<file path="config.mk">
export PLATFORM = ihp-sg13g2
export DESIGN_NAME = ram_arbiter
export DESIGN_NICKNAME = d
export VERILOG_FILES = /design/src/rtl/ram_arb_pkg.sv /design/src/rtl/ram_arbiter_rr_arb2.sv /design/src/rtl/ram_arbiter.sv
export SDC_FILE = /design/constraint.sdc
export NUM_CORES = 1
export LEC_CHECK = 0
export BUFFER_PORTS_ARGS = -buffer_cell sg13g2_buf_2
export CAP_MARGIN = 20
export CORE_MARGIN = 25
export CORE_UTILIZATION = 45
export CTS_BUF_LIST = sg13g2_buf_8
export DETAILED_ROUTE_END_ITERATION = 10
export GPL_ROUTABILITY_DRIVEN = 0
export PLACE_DENSITY = 0.86
export SETUP_SLACK_MARGIN = 0.05
export SKIP_LAST_GASP = 1
export SYNTH_ARGS = -nofsm -noshare
export SYNTH_HDL_FRONTEND = slang
export SYNTH_HIERARCHICAL = 1
export SYNTH_SLANG_ARGS = --single-unit
export TNS_END_PERCENT = 20
</file>
<file path="constraint.sdc">
create_clock -name clk -period 1.1 [get_ports clk]
set_clock_uncertainty 0.15 [all_clocks]
set_input_delay 0.055 -clock clk [delete_from_list [all_inputs] [get_ports clk]]
set_output_delay 0.055 -clock clk [all_outputs]
set_load 0.02 [all_outputs]
</file>
<file path="src/rtl/ram_arb_pkg.sv">
// Shared types and defaults for the two-requester RAM arbiter.
package ram_arb_pkg;

  typedef enum logic [1:0] {
    IDLE  = 2'd0,
    ISSUE = 2'd1,
    WAIT  = 2'd2
  } state_e;

  localparam logic M0 = 1'b0;
  localparam logic M1 = 1'b1;

  localparam int MEM_WIDTH_DEF = 16;
  localparam int ADDR_SIZE_DEF = 10;
  localparam int RD_LAT_DEF    = 2;

endpackage

</file>
<file path="src/rtl/ram_arbiter_rr_arb2.sv">
// Two-way round-robin picker: a lone requester wins; on a tie the one not served last wins.
module rr_arb2
  import ram_arb_pkg::*;
(
  input  logic [1:0] req,
  input  logic       last,
  output logic       winner
);

  always_comb begin
    winner = M0;
    if (req == 2'b10) begin
      winner = M1;
    end else if (req == 2'b11) begin
      winner = ~last;
    end
  end

endmodule

</file>
<file path="src/rtl/ram_arbiter.sv">
// Shares one single-port parity RAM between M0 and M1 with round-robin arbitration.
// Optional parity check on read capture is enabled by defining RAM_ARB_PARITY_CHK_EN.
module ram_arbiter
  import ram_arb_pkg::*;
#(
  parameter int MEM_WIDTH = MEM_WIDTH_DEF,
  parameter int ADDR_SIZE = ADDR_SIZE_DEF,
  parameter int RD_LAT    = RD_LAT_DEF
) (
  input  logic                 clk,
  input  logic                 rst,
  input  logic                 m0_req,
  input  logic                 m0_we,
  input  logic [ADDR_SIZE-1:0] m0_addr,
  input  logic [MEM_WIDTH-1:0] m0_wdata,
  output logic                 m0_gnt,
  output logic                 m0_rvalid,
  output logic [MEM_WIDTH-1:0] m0_rdata,
  output logic                 m0_rparity,
  input  logic                 m1_req,
  input  logic                 m1_we,
  input  logic [ADDR_SIZE-1:0] m1_addr,
  input  logic [MEM_WIDTH-1:0] m1_wdata,
  output logic                 m1_gnt,
  output logic                 m1_rvalid,
  output logic [MEM_WIDTH-1:0] m1_rdata,
  output logic                 m1_rparity,
  output logic                 ram_blk_select,
  output logic                 ram_wr_en,
  output logic                 ram_rd_en,
  output logic                 ram_addr_en,
  output logic                 ram_dout_en,
  output logic [ADDR_SIZE-1:0] ram_addr,
  output logic [MEM_WIDTH-1:0] ram_din,
  input  logic [MEM_WIDTH-1:0] ram_dout,
`ifdef RAM_ARB_PARITY_CHK_EN
  output logic                 par_err,
`endif
  input  logic                 ram_parity
);

  state_e               state_q;
  logic                 last_q;
  logic [2:0]           cnt_q;
  logic                 cmd_we_q;
  logic                 cmd_id_q;
  logic [1:0]           gnt_q;
  logic [1:0]           rvalid_q;
  logic [1:0]           rparity_q;
  logic [MEM_WIDTH-1:0] rdata_q [2];
  logic                 blk_q, wr_q, rd_q, aen_q, den_q;
  logic [ADDR_SIZE-1:0] addr_q;
  logic [MEM_WIDTH-1:0] din_q;
`ifdef RAM_ARB_PARITY_CHK_EN
  logic                 par_err_q;
`endif

  logic                 win_d;
  logic                 win_we_d;
  logic [ADDR_SIZE-1:0] win_addr_d;
  logic [MEM_WIDTH-1:0] win_wdata_d;

  rr_arb2 u_rr (
    .req    ({m1_req, m0_req}),
    .last   (last_q),
    .winner (win_d)
  );

  assign win_we_d    = (win_d == M1) ? m1_we    : m0_we;
  assign win_addr_d  = (win_d == M1) ? m1_addr  : m0_addr;
  assign win_wdata_d = (win_d == M1) ? m1_wdata : m0_wdata;

  // Reset pointer says M1 was served last, so a post-reset tie goes to M0.
  always_ff @(posedge clk or negedge rst) begin
    if (!rst) begin
      state_q    <= IDLE;
      last_q     <= M1;
      cnt_q      <= '0;
      cmd_we_q   <= 1'b0;
      cmd_id_q   <= M0;
      gnt_q      <= '0;
      rvalid_q   <= '0;
      rparity_q  <= '0;
      rdata_q[0] <= '0;
      rdata_q[1] <= '0;
      blk_q      <= 1'b0;
      wr_q       <= 1'b0;
      rd_q       <= 1'b0;
      aen_q      <= 1'b0;
      den_q      <= 1'b0;
      addr_q     <= '0;
      din_q      <= '0;
`ifdef RAM_ARB_PARITY_CHK_EN
      par_err_q  <= 1'b0;
`endif
    end else begin
      aen_q    <= 1'b1;
      den_q    <= 1'b1;
      gnt_q    <= '0;
      rvalid_q <= '0;
`ifdef RAM_ARB_PARITY_CHK_EN
      par_err_q <= 1'b0;
`endif
      unique case (state_q)
        IDLE: begin
          if (m0_req || m1_req) begin
            cmd_id_q       <= win_d;
            cmd_we_q       <= win_we_d;
            addr_q         <= win_addr_d;
            din_q          <= win_wdata_d;
            gnt_q[win_d]   <= 1'b1;
            blk_q          <= 1'b1;
            wr_q           <= win_we_d;
            rd_q           <= ~win_we_d;
            state_q        <= ISSUE;
          end
        end
        ISSUE: begin
          blk_q  <= 1'b0;
          wr_q   <= 1'b0;
          rd_q   <= 1'b0;
          last_q <= cmd_id_q;
          if (cmd_we_q) begin
            state_q <= IDLE;
          end else begin
            cnt_q   <= 3'(RD_LAT - 1);
            state_q <= WAIT;
          end
        end
        WAIT: begin
          if (cnt_q == 3'd0) begin
            rdata_q[cmd_id_q]   <= ram_dout;
            rparity_q[cmd_id_q] <= ram_parity;
            rvalid_q[cmd_id_q]  <= 1'b1;
`ifdef RAM_ARB_PARITY_CHK_EN
            par_err_q           <= (ram_parity != ^ram_dout);
`endif
            state_q             <= IDLE;
          end else begin
            cnt_q <= cnt_q - 3'd1;
          end
        end
        default: state_q <= IDLE;
      endcase
    end
  end

  assign m0_gnt         = gnt_q[0];
  assign m1_gnt         = gnt_q[1];
  assign m0_rvalid      = rvalid_q[0];
  assign m1_rvalid      = rvalid_q[1];
  assign m0_rdata       = rdata_q[0];
  assign m1_rdata       = rdata_q[1];
  assign m0_rparity     = rparity_q[0];
  assign m1_rparity     = rparity_q[1];
  assign ram_blk_select = blk_q;
  assign ram_wr_en      = wr_q;
  assign ram_rd_en      = rd_q;
  assign ram_addr_en    = aen_q;
  assign ram_dout_en    = den_q;
  assign ram_addr       = addr_q;
  assign ram_din        = din_q;
`ifdef RAM_ARB_PARITY_CHK_EN
  assign par_err        = par_err_q;
`endif

  // A requester must hold req until its grant pulse.
  a_m0_hold: assert property (@(posedge clk) disable iff (!rst)
    (m0_req && !m0_gnt) |=> (m0_req || m0_gnt));
  a_m1_hold: assert property (@(posedge clk) disable iff (!rst)
    (m1_req && !m1_gnt) |=> (m1_req || m1_gnt));
  a_wr_rd_excl: assert property (@(posedge clk) disable iff (!rst)
    !(ram_wr_en && ram_rd_en));

endmodule

</file>
==> results of run 1 <==
[per-layer routing]
metal,wire [µm],up-vias,track usage [%]
Metal1,-,1382,-
Metal2,8846,1287,19.53
Metal3,7321,62,13.17
Metal4,324,2,0.2717
Metal5,7,-,0
[power groups by stage]
stage                     Combinational, mW  Sequential [mW]  Clock [mW]
after floorplan                        1.30             6.49           0
after global placement                 3.43             5.89           0
after detailed placement               3.50             5.91           0
after CTS                              3.70             5.89        1.92
after global routing                   4.08             6.03        2.05
final                                  3.83             5.92        1.90
[state kept, by name, indices dropped and copies added (netlist names)]
signal          cells
rparity_q           2
rvalid_q            2
m0_rdata           16
ram_blk_select      1
ram_din            16
last_q              1
ram_addr           10
gnt_q               2
ram_rd_en           1
ram_wr_en           1
cmd_we_q            1
state_q             2
ram_dout_en         1
cmd_id_q            1
cnt_q               3
m1_rdata           16
[timing repair]
| action | CTS | global route |
|---|---|---|
| setup buffers | 3 | 3 |
| gates resized for setup | 4 | 15 |
| endpoints found under the setup margin | 50 | 60 |
| hold endpoints to repair | 64 | 0 |
| hold buffers | 74 | 0 |
| pin swaps | 2 | 4 |
[placed cells by master, fill, tap and decap left out, types with 3 or more instances in the layout]
cell type,count
buf_8,31
inv_2,3
dfrbpq_1,72
nor2b_1,3
o21ai_1,4
buf_1,24
buf_2,148
mux2_1,89
dlygate4sd3_1,74
buf_16,3
a22oi_1,4
inv_1,19
dfrbpq_2,4
nor2_1,3
[how the worst max path moves through the flow]
| stage | start | endpoint |
|---|---|---|
| 2_1_floorplan | state_q[1]$_DFFE_PN0P_ | m1_rdata[10]$_DFFE_PN0P_ |
| 3_3_place_gp | cnt_q[0]$_DFFE_PN0P_ | m0_rdata[12]$_DFFE_PN0P_ |
| 3_5_place_dp | cnt_q[0]$_DFFE_PN0P_ | m0_rdata[13]$_DFFE_PN0P_ |
| 4_1_cts | cnt_q[2]$_DFFE_PN0P_ | rparity_q[0]$_DFFE_PN0P_ |
| 5_1_grt | last_q$_DFFE_PN1P_ | ram_din[1]$_DFFE_PN0P_ |
| 6_report | last_q$_DFFE_PN1P_ | ram_din[15]$_DFFE_PN0P_ |
[layout make-up]
cell class	count	area [µm²]
flip-flops and latches	76	3730
tie cells	1	7.258
multi-input cells	121	1958
clock inverters	15	81.65
fillers	471	3057
inverters	7	43.55
repair buffers	263	3192
clock buffers	17	401.0
[through the flow]
| step | TNS (ns) | util, % | cells | hold WS (ns) |
|---|---|---|---|---|
| 3_3_place_gp | 0 | 60.18 | 388 | 0.1017 |
| 4_1_cts | 0 | 74.26 | 497 | 0.002838 |
| 2_1_floorplan | 0 | - | 216 | 0.002008 |
| 5_1_grt | -0.6153 | 75.48 | 500 | 0.02343 |
| 3_5_place_dp | -0.4381 | 60.18 | 388 | 0.1034 |
| 6_report | 0 | 75.48 | 500 | 0.007579 |
[critical path: stages, from the launching register on]
cell and delay (ns):
dfrbpq_2 0.19, inv_2 0.03, a21oi_2 0.10, buf_8 0.12, buf_16 0.08, mux2_1 0.17
mux2_1 0.13
[kinds of logic after synthesis]
kind of cell	Yosys count	share of synthesized area (%)
flip-flops	76	63.20
AO/OA/AOI/OAI	13	2.369
AND/OR/NAND/NOR	19	3.265
other	1	0.1232
multiplexers	89	27.41
buffers and inverters	18	3.634
==> results.sh, run 1 <==
export IMPL_post_route_min_period_ns=1.088
export IMPL_finalWorstSetupSlack_ns=0.01163
export IMPL_post_place_ws_ns=-0.04650
export IMPL_drv_cap=0
export IMPL_slew_headroom_pct=91.11
export IMPL_overflow=0
export IMPL_p_int_mw=8.682
export IMPL_critical_path_class="flop to flop"
export IMPL_period_share_pct=98.94
export IMPL_synth_most_common_cell="mux2_1"
export IMPL_worst_ep_required_time_ns=1.05
export IMPL_fin_nets=562
export IMPL_whs_path_depth=5
export IMPL_drv_fanout=1
export IMPL_synthesis_nets=291
export IMPL_yosysTopAreaCellShare_pct=63.20
export IMPL_antenna_found_initial=0
export IMPL_drtIter0Drc=128
export IMPL_grt_setup_unrepaired="true"
export IMPL_hp_start="m1_req"
export IMPL_path_max_fanout=7
export IMPL_synth_area_leaders="dfrbpq_1, mux2_1, buf_8, buf_16, a22oi_1"
export IMPL_path_clk_slew_ns=0.03
export IMPL_clk_path_buf_depth=2
export IMPL_drive_gt1_share_pct=39.20
export IMPL_grt_max_degree=17
export IMPL_finalHoldViolations=0
export IMPL_cts_max_level=4
export IMPL_grt_pass1_vias=2976
export IMPL_antenna_cells=0
export IMPL_syn_area_um2=5891
export IMPL_p_comb_share_pct=32.8
export IMPL_drc=0
export IMPL_top_level_ports=144
export IMPL_ys_warn_count=4
export IMPL_vias=2733
export IMPL_syn_inst=216
export IMPL_cts_buffers=17
export IMPL_setup_viol=0
export IMPL_rows=29
export IMPL_synth_top_area_cell="dfrbpq_1"
export IMPL_drtAntennaViolNets=0
export IMPL_ys_seq_area_share_pct=63.20
export IMPL_p_leak_nw=297.0
export IMPL_crit_path_end_kind="flop"
export IMPL_power_mw=11.65
export IMPL_ys_types=26
export IMPL_powerDensity_nw_per_um2=1238
export IMPL_drt_pre_antenna_iters=4
export IMPL_avgSynthCellArea_um2=27.27
export IMPL_dieArea_um2=27030
export IMPL_cts_root_buf="buf_8"
export IMPL_ys_top_cells_by_count="mux2_1, dfrbpq_1, inv_1"
export IMPL_critical_path_arrival_ns=1.04
export IMPL_irDropWorstVdd_uv=18010
export IMPL_die_w_um=164.4
export IMPL_startpoint_type="flop"
export IMPL_initial_utilization_pct=47.24
export IMPL_whs_endpoint="gnt_q[0]$_DFF_PN0_"
export IMPL_dp_hpwl_um=10550
export IMPL_r2r_start="last_q$_DFFE_PN1P_"
export IMPL_clock_latency_ns=0.22
export IMPL_worstRegToRegCells=6
export IMPL_ys_seq_elements=76
export IMPL_drv_slew=0
export IMPL_cts_sinks=76
export IMPL_swShare_pct=25.48
export IMPL_place_area_um2=7504
export IMPL_n_tap_cell=0
export IMPL_hold_path_class="primary input to flop"
export IMPL_grt_first_pass_wirelength_um=23230
export IMPL_avgViaCountPerCell=5.466
export IMPL_worst_pin_slew_ns=0.2230
export IMPL_grt_use_total_pct=8.068
export IMPL_port_buffers=143
export IMPL_seqPwrFrac_pct=50.9
export IMPL_fin_area_um2=9413
export IMPL_layout_area_overhead_vs_synth_pct=59.78
export IMPL_regToRegEndpoint="ram_din[15]$_DFFE_PN0P_"
export IMPL_status="complete, but fails checks"
export IMPL_cts_tree="built"
export IMPL_p_clk_share_pct=16.3
export IMPL_die_h_um=164.4
export IMPL_r2r_slack_ns=0.01
export IMPL_drt_wl_total_um=16500
export IMPL_fp_coreArea_um2=12470
export IMPL_violations="max-fanout violations"
export IMPL_wl_per_cell_um=33.00
export IMPL_synth_flop_cell="dfrbpq_1"
export IMPL_switchingPower_mw=2.969
export IMPL_fmax_mhz=918.8
Power figures use the tool's default switching activity.
==> inputs of run 2 (changes only) <==
Settings changed: CORE_ASPECT_RATIO set to 0.9, CORE_UTILIZATION 45 to 54, PLACE_DENSITY 0.86 to 0.95.
Clock period 1.1 ns to 1.3 ns, I/O delays scaled along.
==> run 2 against run 1 <==
- the flow still finishes with violations (max-fanout violations)
- via count grew 5.1%
- critical path depth fell by 2
- largest cell class unchanged
- routed wire length up 9.9%
- fmax down 12%
- combinational power shrank 19%
==> results.sh, run 2 (same netlist as run 1, synthesis figures left out) <==
export IMPL_violations="max-fanout violations"
export IMPL_path_max_fanout=8
export IMPL_die_w_um=160.1
export IMPL_die_h_um=149.1
export IMPL_fp_coreArea_um2=10340
export IMPL_vias=2873
export IMPL_rows=25
export IMPL_drv_fanout=1
export IMPL_holdWs_ns=0.09846
export IMPL_fin_setup_tns_ns=0
export IMPL_finalHoldViolations=0
export IMPL_drv_cap=0
export IMPL_startpoint_type="flop"
export IMPL_path_clk_slew_ns=0.03
export IMPL_top_layer_used="Metal5"
export IMPL_fin_nets=548
export IMPL_antenna_cells=0
export IMPL_drive_gt1_share_pct=38.74
export IMPL_top_level_ports=144
export IMPL_p_leak_nw=194.1
export IMPL_crit_path_end_kind="flop"
export IMPL_drtIter0Drc=221
export IMPL_final_common_cell="buf_2"
export IMPL_worst_ep_required_time_ns=1.25
export IMPL_dp_hpwl_um=10840
export IMPL_status="complete, but fails checks"
export IMPL_mostFrequentLayoutCells="buf_2, mux2_1, dfrbpq_1"
export IMPL_drv_slew=0
export IMPL_wl_per_cell_um=38.17
export IMPL_multi_input_area_um2=1947
export IMPL_wl_metal2_um=9744
export IMPL_setup_viol=0
export IMPL_post_place_ws_ns=0.04542
export IMPL_wl_metal4_um=896
export IMPL_worst_pin_slew_ns=0.2837
export IMPL_overflow=0
export IMPL_layout_area_overhead_vs_synth_pct=52.91
export IMPL_post_route_min_period_ns=1.239
export IMPL_irDropWorstVdd_uv=8718
export IMPL_fillCellCount=255
export IMPL_fmax_mhz=806.8
export IMPL_drc=0
export IMPL_port_buffers=143
export IMPL_grt_max_degree=17
export IMPL_clk_path_buf_depth=2
export IMPL_seqCellArea_um2=3723
export IMPL_slew_headroom_pct=88.69
export IMPL_dieArea_um2=23870
export IMPL_cts_sinks=76
export IMPL_cts_tree="built"
export IMPL_period_share_pct=95.34
export IMPL_cts_max_level=4
export IMPL_clock_latency_ns=0.22
export IMPL_critical_path_class="flop to flop"
export IMPL_critical_path_arrival_ns=1.19
export IMPL_cts_buffers=17
export IMPL_drt_pre_antenna_iters=4
export IMPL_wl_metal3_um=7478
export IMPL_initial_utilization_pct=56.96
export IMPL_grt_setup_unrepaired="true"
export IMPL_powerDensity_nw_per_um2=1082
export IMPL_hold_path_class="primary input to flop"
export IMPL_antenna_found_initial=0
export IMPL_drtAntennaViolNets=0
export IMPL_finalWorstSetupSlack_ns=0.06052
export IMPL_avgViaCountPerCell=6.048
export IMPL_n_tap_cell=0
export IMPL_cts_root_buf="buf_8"
export IMPL_r2r_slack_ns=0.06
export IMPL_fin_area_um2=9009
export IMPL_place_area_um2=7330
export IMPL_drt_wl_total_um=18130
export IMPL_grt_pass1_vias=3008
export IMPL_grt_first_pass_wirelength_um=24960
export IMPL_grt_use_total_pct=9.756
==> run 2: cell types whose count changed in the layout (fill, tap and decap cells not counted), sizes merged <==
| cell | before | now |
|---|---|---|
| inv | 22 | 11 |
| buf | 206 | 192 |
==> run 2: worst paths after layout <==
path | start | cells after the start | endpoint
min | m1_req | 4 | state_q[0]$_DFFE_PN0P_
max | cnt_q[0]$_DFFE_PN0P_ | 4 | m1_rdata[15]$_DFFE_PN0P_
min in group asynchronous | rst | 2 | cnt_q[0]$_DFFE_PN0P_
max reg2reg | cnt_q[0]$_DFFE_PN0P_ | 4 | m1_rdata[15]$_DFFE_PN0P_
min reg2reg | cnt_q[2]$_DFFE_PN0P_ | 1 | cnt_q[2]$_DFFE_PN0P_
max in group asynchronous | rst | 4 | m0_rdata[12]$_DFFE_PN0P_
==> run 2: what timing repair did <==
action                                  CTS  global route
resized for setup                         1             1
endpoints found under the setup margin    8            57
endpoints found under the hold margin    66             1
pin swaps                                 0             2
setup buffers                             0             4
hold buffers                             72             2
==> run 2: report_power, final <==
part	switching, mW	total, mW	internal, mW
sequential	0.437	5.06	4.62
combinational	1.53	3.12	1.59
clock	0.610	1.57	0.959
total	2.58	9.75	7.17
==> run 2: metal layers <==
metal | global-route usage (%) | vias to the layer above
Metal1 | - | 1350
Metal2 | 25.91 | 1415
Metal3 | 14.05 | 106
Metal4 | 0.6739 | 2
Metal5 | 0 | -
==> run 2: layout make-up <==
cell class | instances | area share [%]
clock buffer | 17 | 4.451
clock inverter | 4 | 0.2417
multi-input combinational | 121 | 21.61
inverter | 7 | 0.4431
tie | 1 | 0.08056
timing repair buffer | 249 | 31.84
sequential | 76 | 41.33
==> run 2: critical path: stages, from the launching register on <==
cell and delay, ns:
dfrbpq_1 0.22, nor3_1 0.16, and3_2 0.24, buf_4 0.17
mux2_1 0.19
==> run 2: per-stage QoR <==
| stage | instances | util [%] | total power [mW] |
|---|---|---|---|
| 4_1_cts | 469 | 86.33 | 9.559 |
| 3_5_place_dp | 376 | 70.88 | 7.879 |
| 5_1_grt | 475 | 87.11 | 10.13 |
| 3_3_place_gp | 376 | 70.88 | 7.777 |
| 2_1_floorplan | 216 | - | 6.594 |
| 6_report | 475 | 87.11 | 9.750 |
==> inputs of run 3 (changes only) <==
Settings changed: CORE_MARGIN 25 to unset.
==> run 3 against run 2 <==
- routed wire length is 10% lower
- power is 0.19% lower
- critical endpoint is now m0_rdata[14]$_DFFE_PN0P_
- via count down 2.0%
- count of clock-buffer cells in the layout unchanged
- first-iteration DRC count down 19%
- the flow still finishes with violations (max-fanout violations)
- die area down 18%
- critical path depth stayed put
- sequential share of layout area is 0.17 points lower
- fmax is 2.2% higher
- sequential power barely moved
==> results.sh, run 3 (same netlist as run 1, synthesis figures left out) <==
export IMPL_status="complete, but fails checks"
export IMPL_violations="max-fanout violations"
export IMPL_path_cells="or3_1, nor3_2, buf_1, mux2_1"
export IMPL_path_max_fanout=6
export IMPL_cts_max_level=4
export IMPL_fillCellCount=257
export IMPL_crit_end="m0_rdata[14]$_DFFE_PN0P_"
export IMPL_vias=2816
export IMPL_multi_input_area_um2=1954
export IMPL_dp_hpwl_um=9671
export IMPL_grt_use_total_pct=11.33
export IMPL_drc=0
export IMPL_cts_root_buf="buf_8"
export IMPL_slowest_delay_ns=0.22
export IMPL_hold_path_class="primary input to flop"
export IMPL_fp_coreArea_um2=10340
export IMPL_initial_utilization_pct=56.96
export IMPL_final_common_cell="buf_2"
export IMPL_worstRegToRegCells=4
export IMPL_drv_fanout=1
export IMPL_die_h_um=134.1
export IMPL_fin_nets=551
export IMPL_critical_path_class="flop to flop"
export IMPL_path_depth=4
export IMPL_place_area_um2=7343
export IMPL_grt_pass1_vias=2989
export IMPL_clk_path_buf_depth=2
export IMPL_p_leak_nw=190.2
export IMPL_fin_area_um2=9050
export IMPL_r2r_start="cnt_q[0]$_DFFE_PN0P_"
export IMPL_post_place_ws_ns=0.05983
export IMPL_worst_ep_required_time_ns=1.25
export IMPL_slew_headroom_pct=89.93
export IMPL_worst_pin_slew_ns=0.2525
export IMPL_grt_first_pass_wirelength_um=23650
export IMPL_finalHoldViolations=0
export IMPL_drv_cap=0
export IMPL_critPathTopFamily="simple AND/OR/NAND/NOR gates"
export IMPL_setup_viol=0
export IMPL_top_level_ports=144
export IMPL_seqCellArea_um2=3725
export IMPL_drv_slew=0
export IMPL_r2r_slack_ns=0.09
export IMPL_overflow=0
export IMPL_fmax_mhz=824.9
export IMPL_swShare_pct=26.11
export IMPL_cts_sinks=76
export IMPL_antenna_cells=0
export IMPL_stdcell_count=478
export IMPL_post_route_min_period_ns=1.212
export IMPL_drive_gt1_share_pct=37.87
export IMPL_die_w_um=145.1
export IMPL_dp_cells=379
export IMPL_rows=25
export IMPL_drt_wl_total_um=16230
export IMPL_finalWorstSetupSlack_ns=0.08770
export IMPL_p_clk_share_pct=16.2
export IMPL_grt_max_degree=17
export IMPL_p_int_mw=7.191
export IMPL_cts_tree="built"
export IMPL_wl_per_cell_um=33.95
export IMPL_cts_buffers=17
export IMPL_powerDensity_nw_per_um2=1075
export IMPL_port_buffers=143
export IMPL_path_buf_inv=1
export IMPL_irDropWorstVdd_uv=22370
export IMPL_cpMaxStageDelayCell="dfrbpq_1"
export IMPL_layout_area_overhead_vs_synth_pct=53.62
export IMPL_utilization_pct=87.51
export IMPL_clock_latency_ns=0.22
export IMPL_grt_setup_unrepaired="true"
export IMPL_drtIter0Drc=178
export IMPL_avgViaCountPerCell=5.891
export IMPL_crit_path_end_kind="flop"
export IMPL_dieArea_um2=19460
export IMPL_crit_path_start="cnt_q[0]$_DFFE_PN0P_"
export IMPL_n_tap_cell=0
export IMPL_mostFrequentLayoutCells="buf_2, mux2_1, dfrbpq_1"
export IMPL_critical_path_arrival_ns=1.16
export IMPL_path_clk_slew_ns=0.03
export IMPL_switchingPower_mw=2.541
export IMPL_startpoint_type="flop"
export IMPL_regToRegEndpoint="m0_rdata[14]$_DFFE_PN0P_"
export IMPL_seqPwrFrac_pct=52.1
export IMPL_period_share_pct=93.25
export IMPL_drtAntennaViolNets=0
export IMPL_drt_pre_antenna_iters=4
export IMPL_p_comb_share_pct=31.7
export IMPL_fin_setup_tns_ns=0
export IMPL_antenna_found_initial=0
-- run 3: worst register-to-register path, stage by stage, from the launching register on --
cell	delay, ns
dfrbpq_1	0.22
or3_1	0.19
nor3_2	0.17
buf_1	0.18
mux2_1	0.19
-- run 3: what timing repair did --
| item | in CTS | in global routing |
|---|---|---|
| gates resized for setup | 0 | 12 |
| hold endpoints to repair | 68 | 0 |
| hold buffers | 74 | 0 |
| endpoints found under the setup margin | 0 | 56 |
| setup buffers | 0 | 4 |
-- run 3: through the flow --
step	power (mW)	hold slack [ns]
6_report	9.732	0.1382
5_1_grt	10.10	0.1441
4_1_cts	9.513	0.01803
3_5_place_dp	7.830	0.1156
3_3_place_gp	7.726	0.1121
2_1_floorplan	6.594	0.01201
-- run 3: layout make-up --
type	instances	area share (%)
clock buffer	17	4.431
clock inverter	4	0.2406
inverter	7	0.4611
multi-input combinational	121	21.59
sequential	76	41.16
tie	1	0.08019
timing repair buffer	252	32.04
-- run 3: worst min path at each step --
stage	slack, ns	end	cells past startpoint	from
floorplan	0.01	cmd_id_q$_DFFE_PN0P_	0	rst
global placement	0.11	m1_rdata[4]$_DFFE_PN0P_	2	ram_dout[4]
detailed placement	0.12	m1_rdata[1]$_DFFE_PN0P_	2	ram_dout[1]
CTS	0.02	gnt_q[0]$_DFF_PN0_	4	m1_req
global route	0.14	state_q[0]$_DFFE_PN0P_	4	m1_req
finish	0.14	state_q[0]$_DFFE_PN0P_	4	m1_req
-- run 3: per-layer routing --
layer | track usage (%) | wire [µm] | up-vias
Metal1 | - | - | 1348
Metal2 | 31.37 | 8926 | 1360
Metal3 | 15.71 | 6509 | 108
Metal4 | 0.5342 | 790 | 0
Metal5 | 0 | 0 | -
-- run 3: power groups by stage --
stage               clock network [mW]  logic [mW]  registers [mW]
global placement                     0        2.73            5.00
finish                            1.58        3.08            5.07
global route                      1.69        3.26            5.15
CTS                               1.57        2.93            5.01
detailed placement                   0        2.80            5.03
floorplan                            0        1.10            5.49
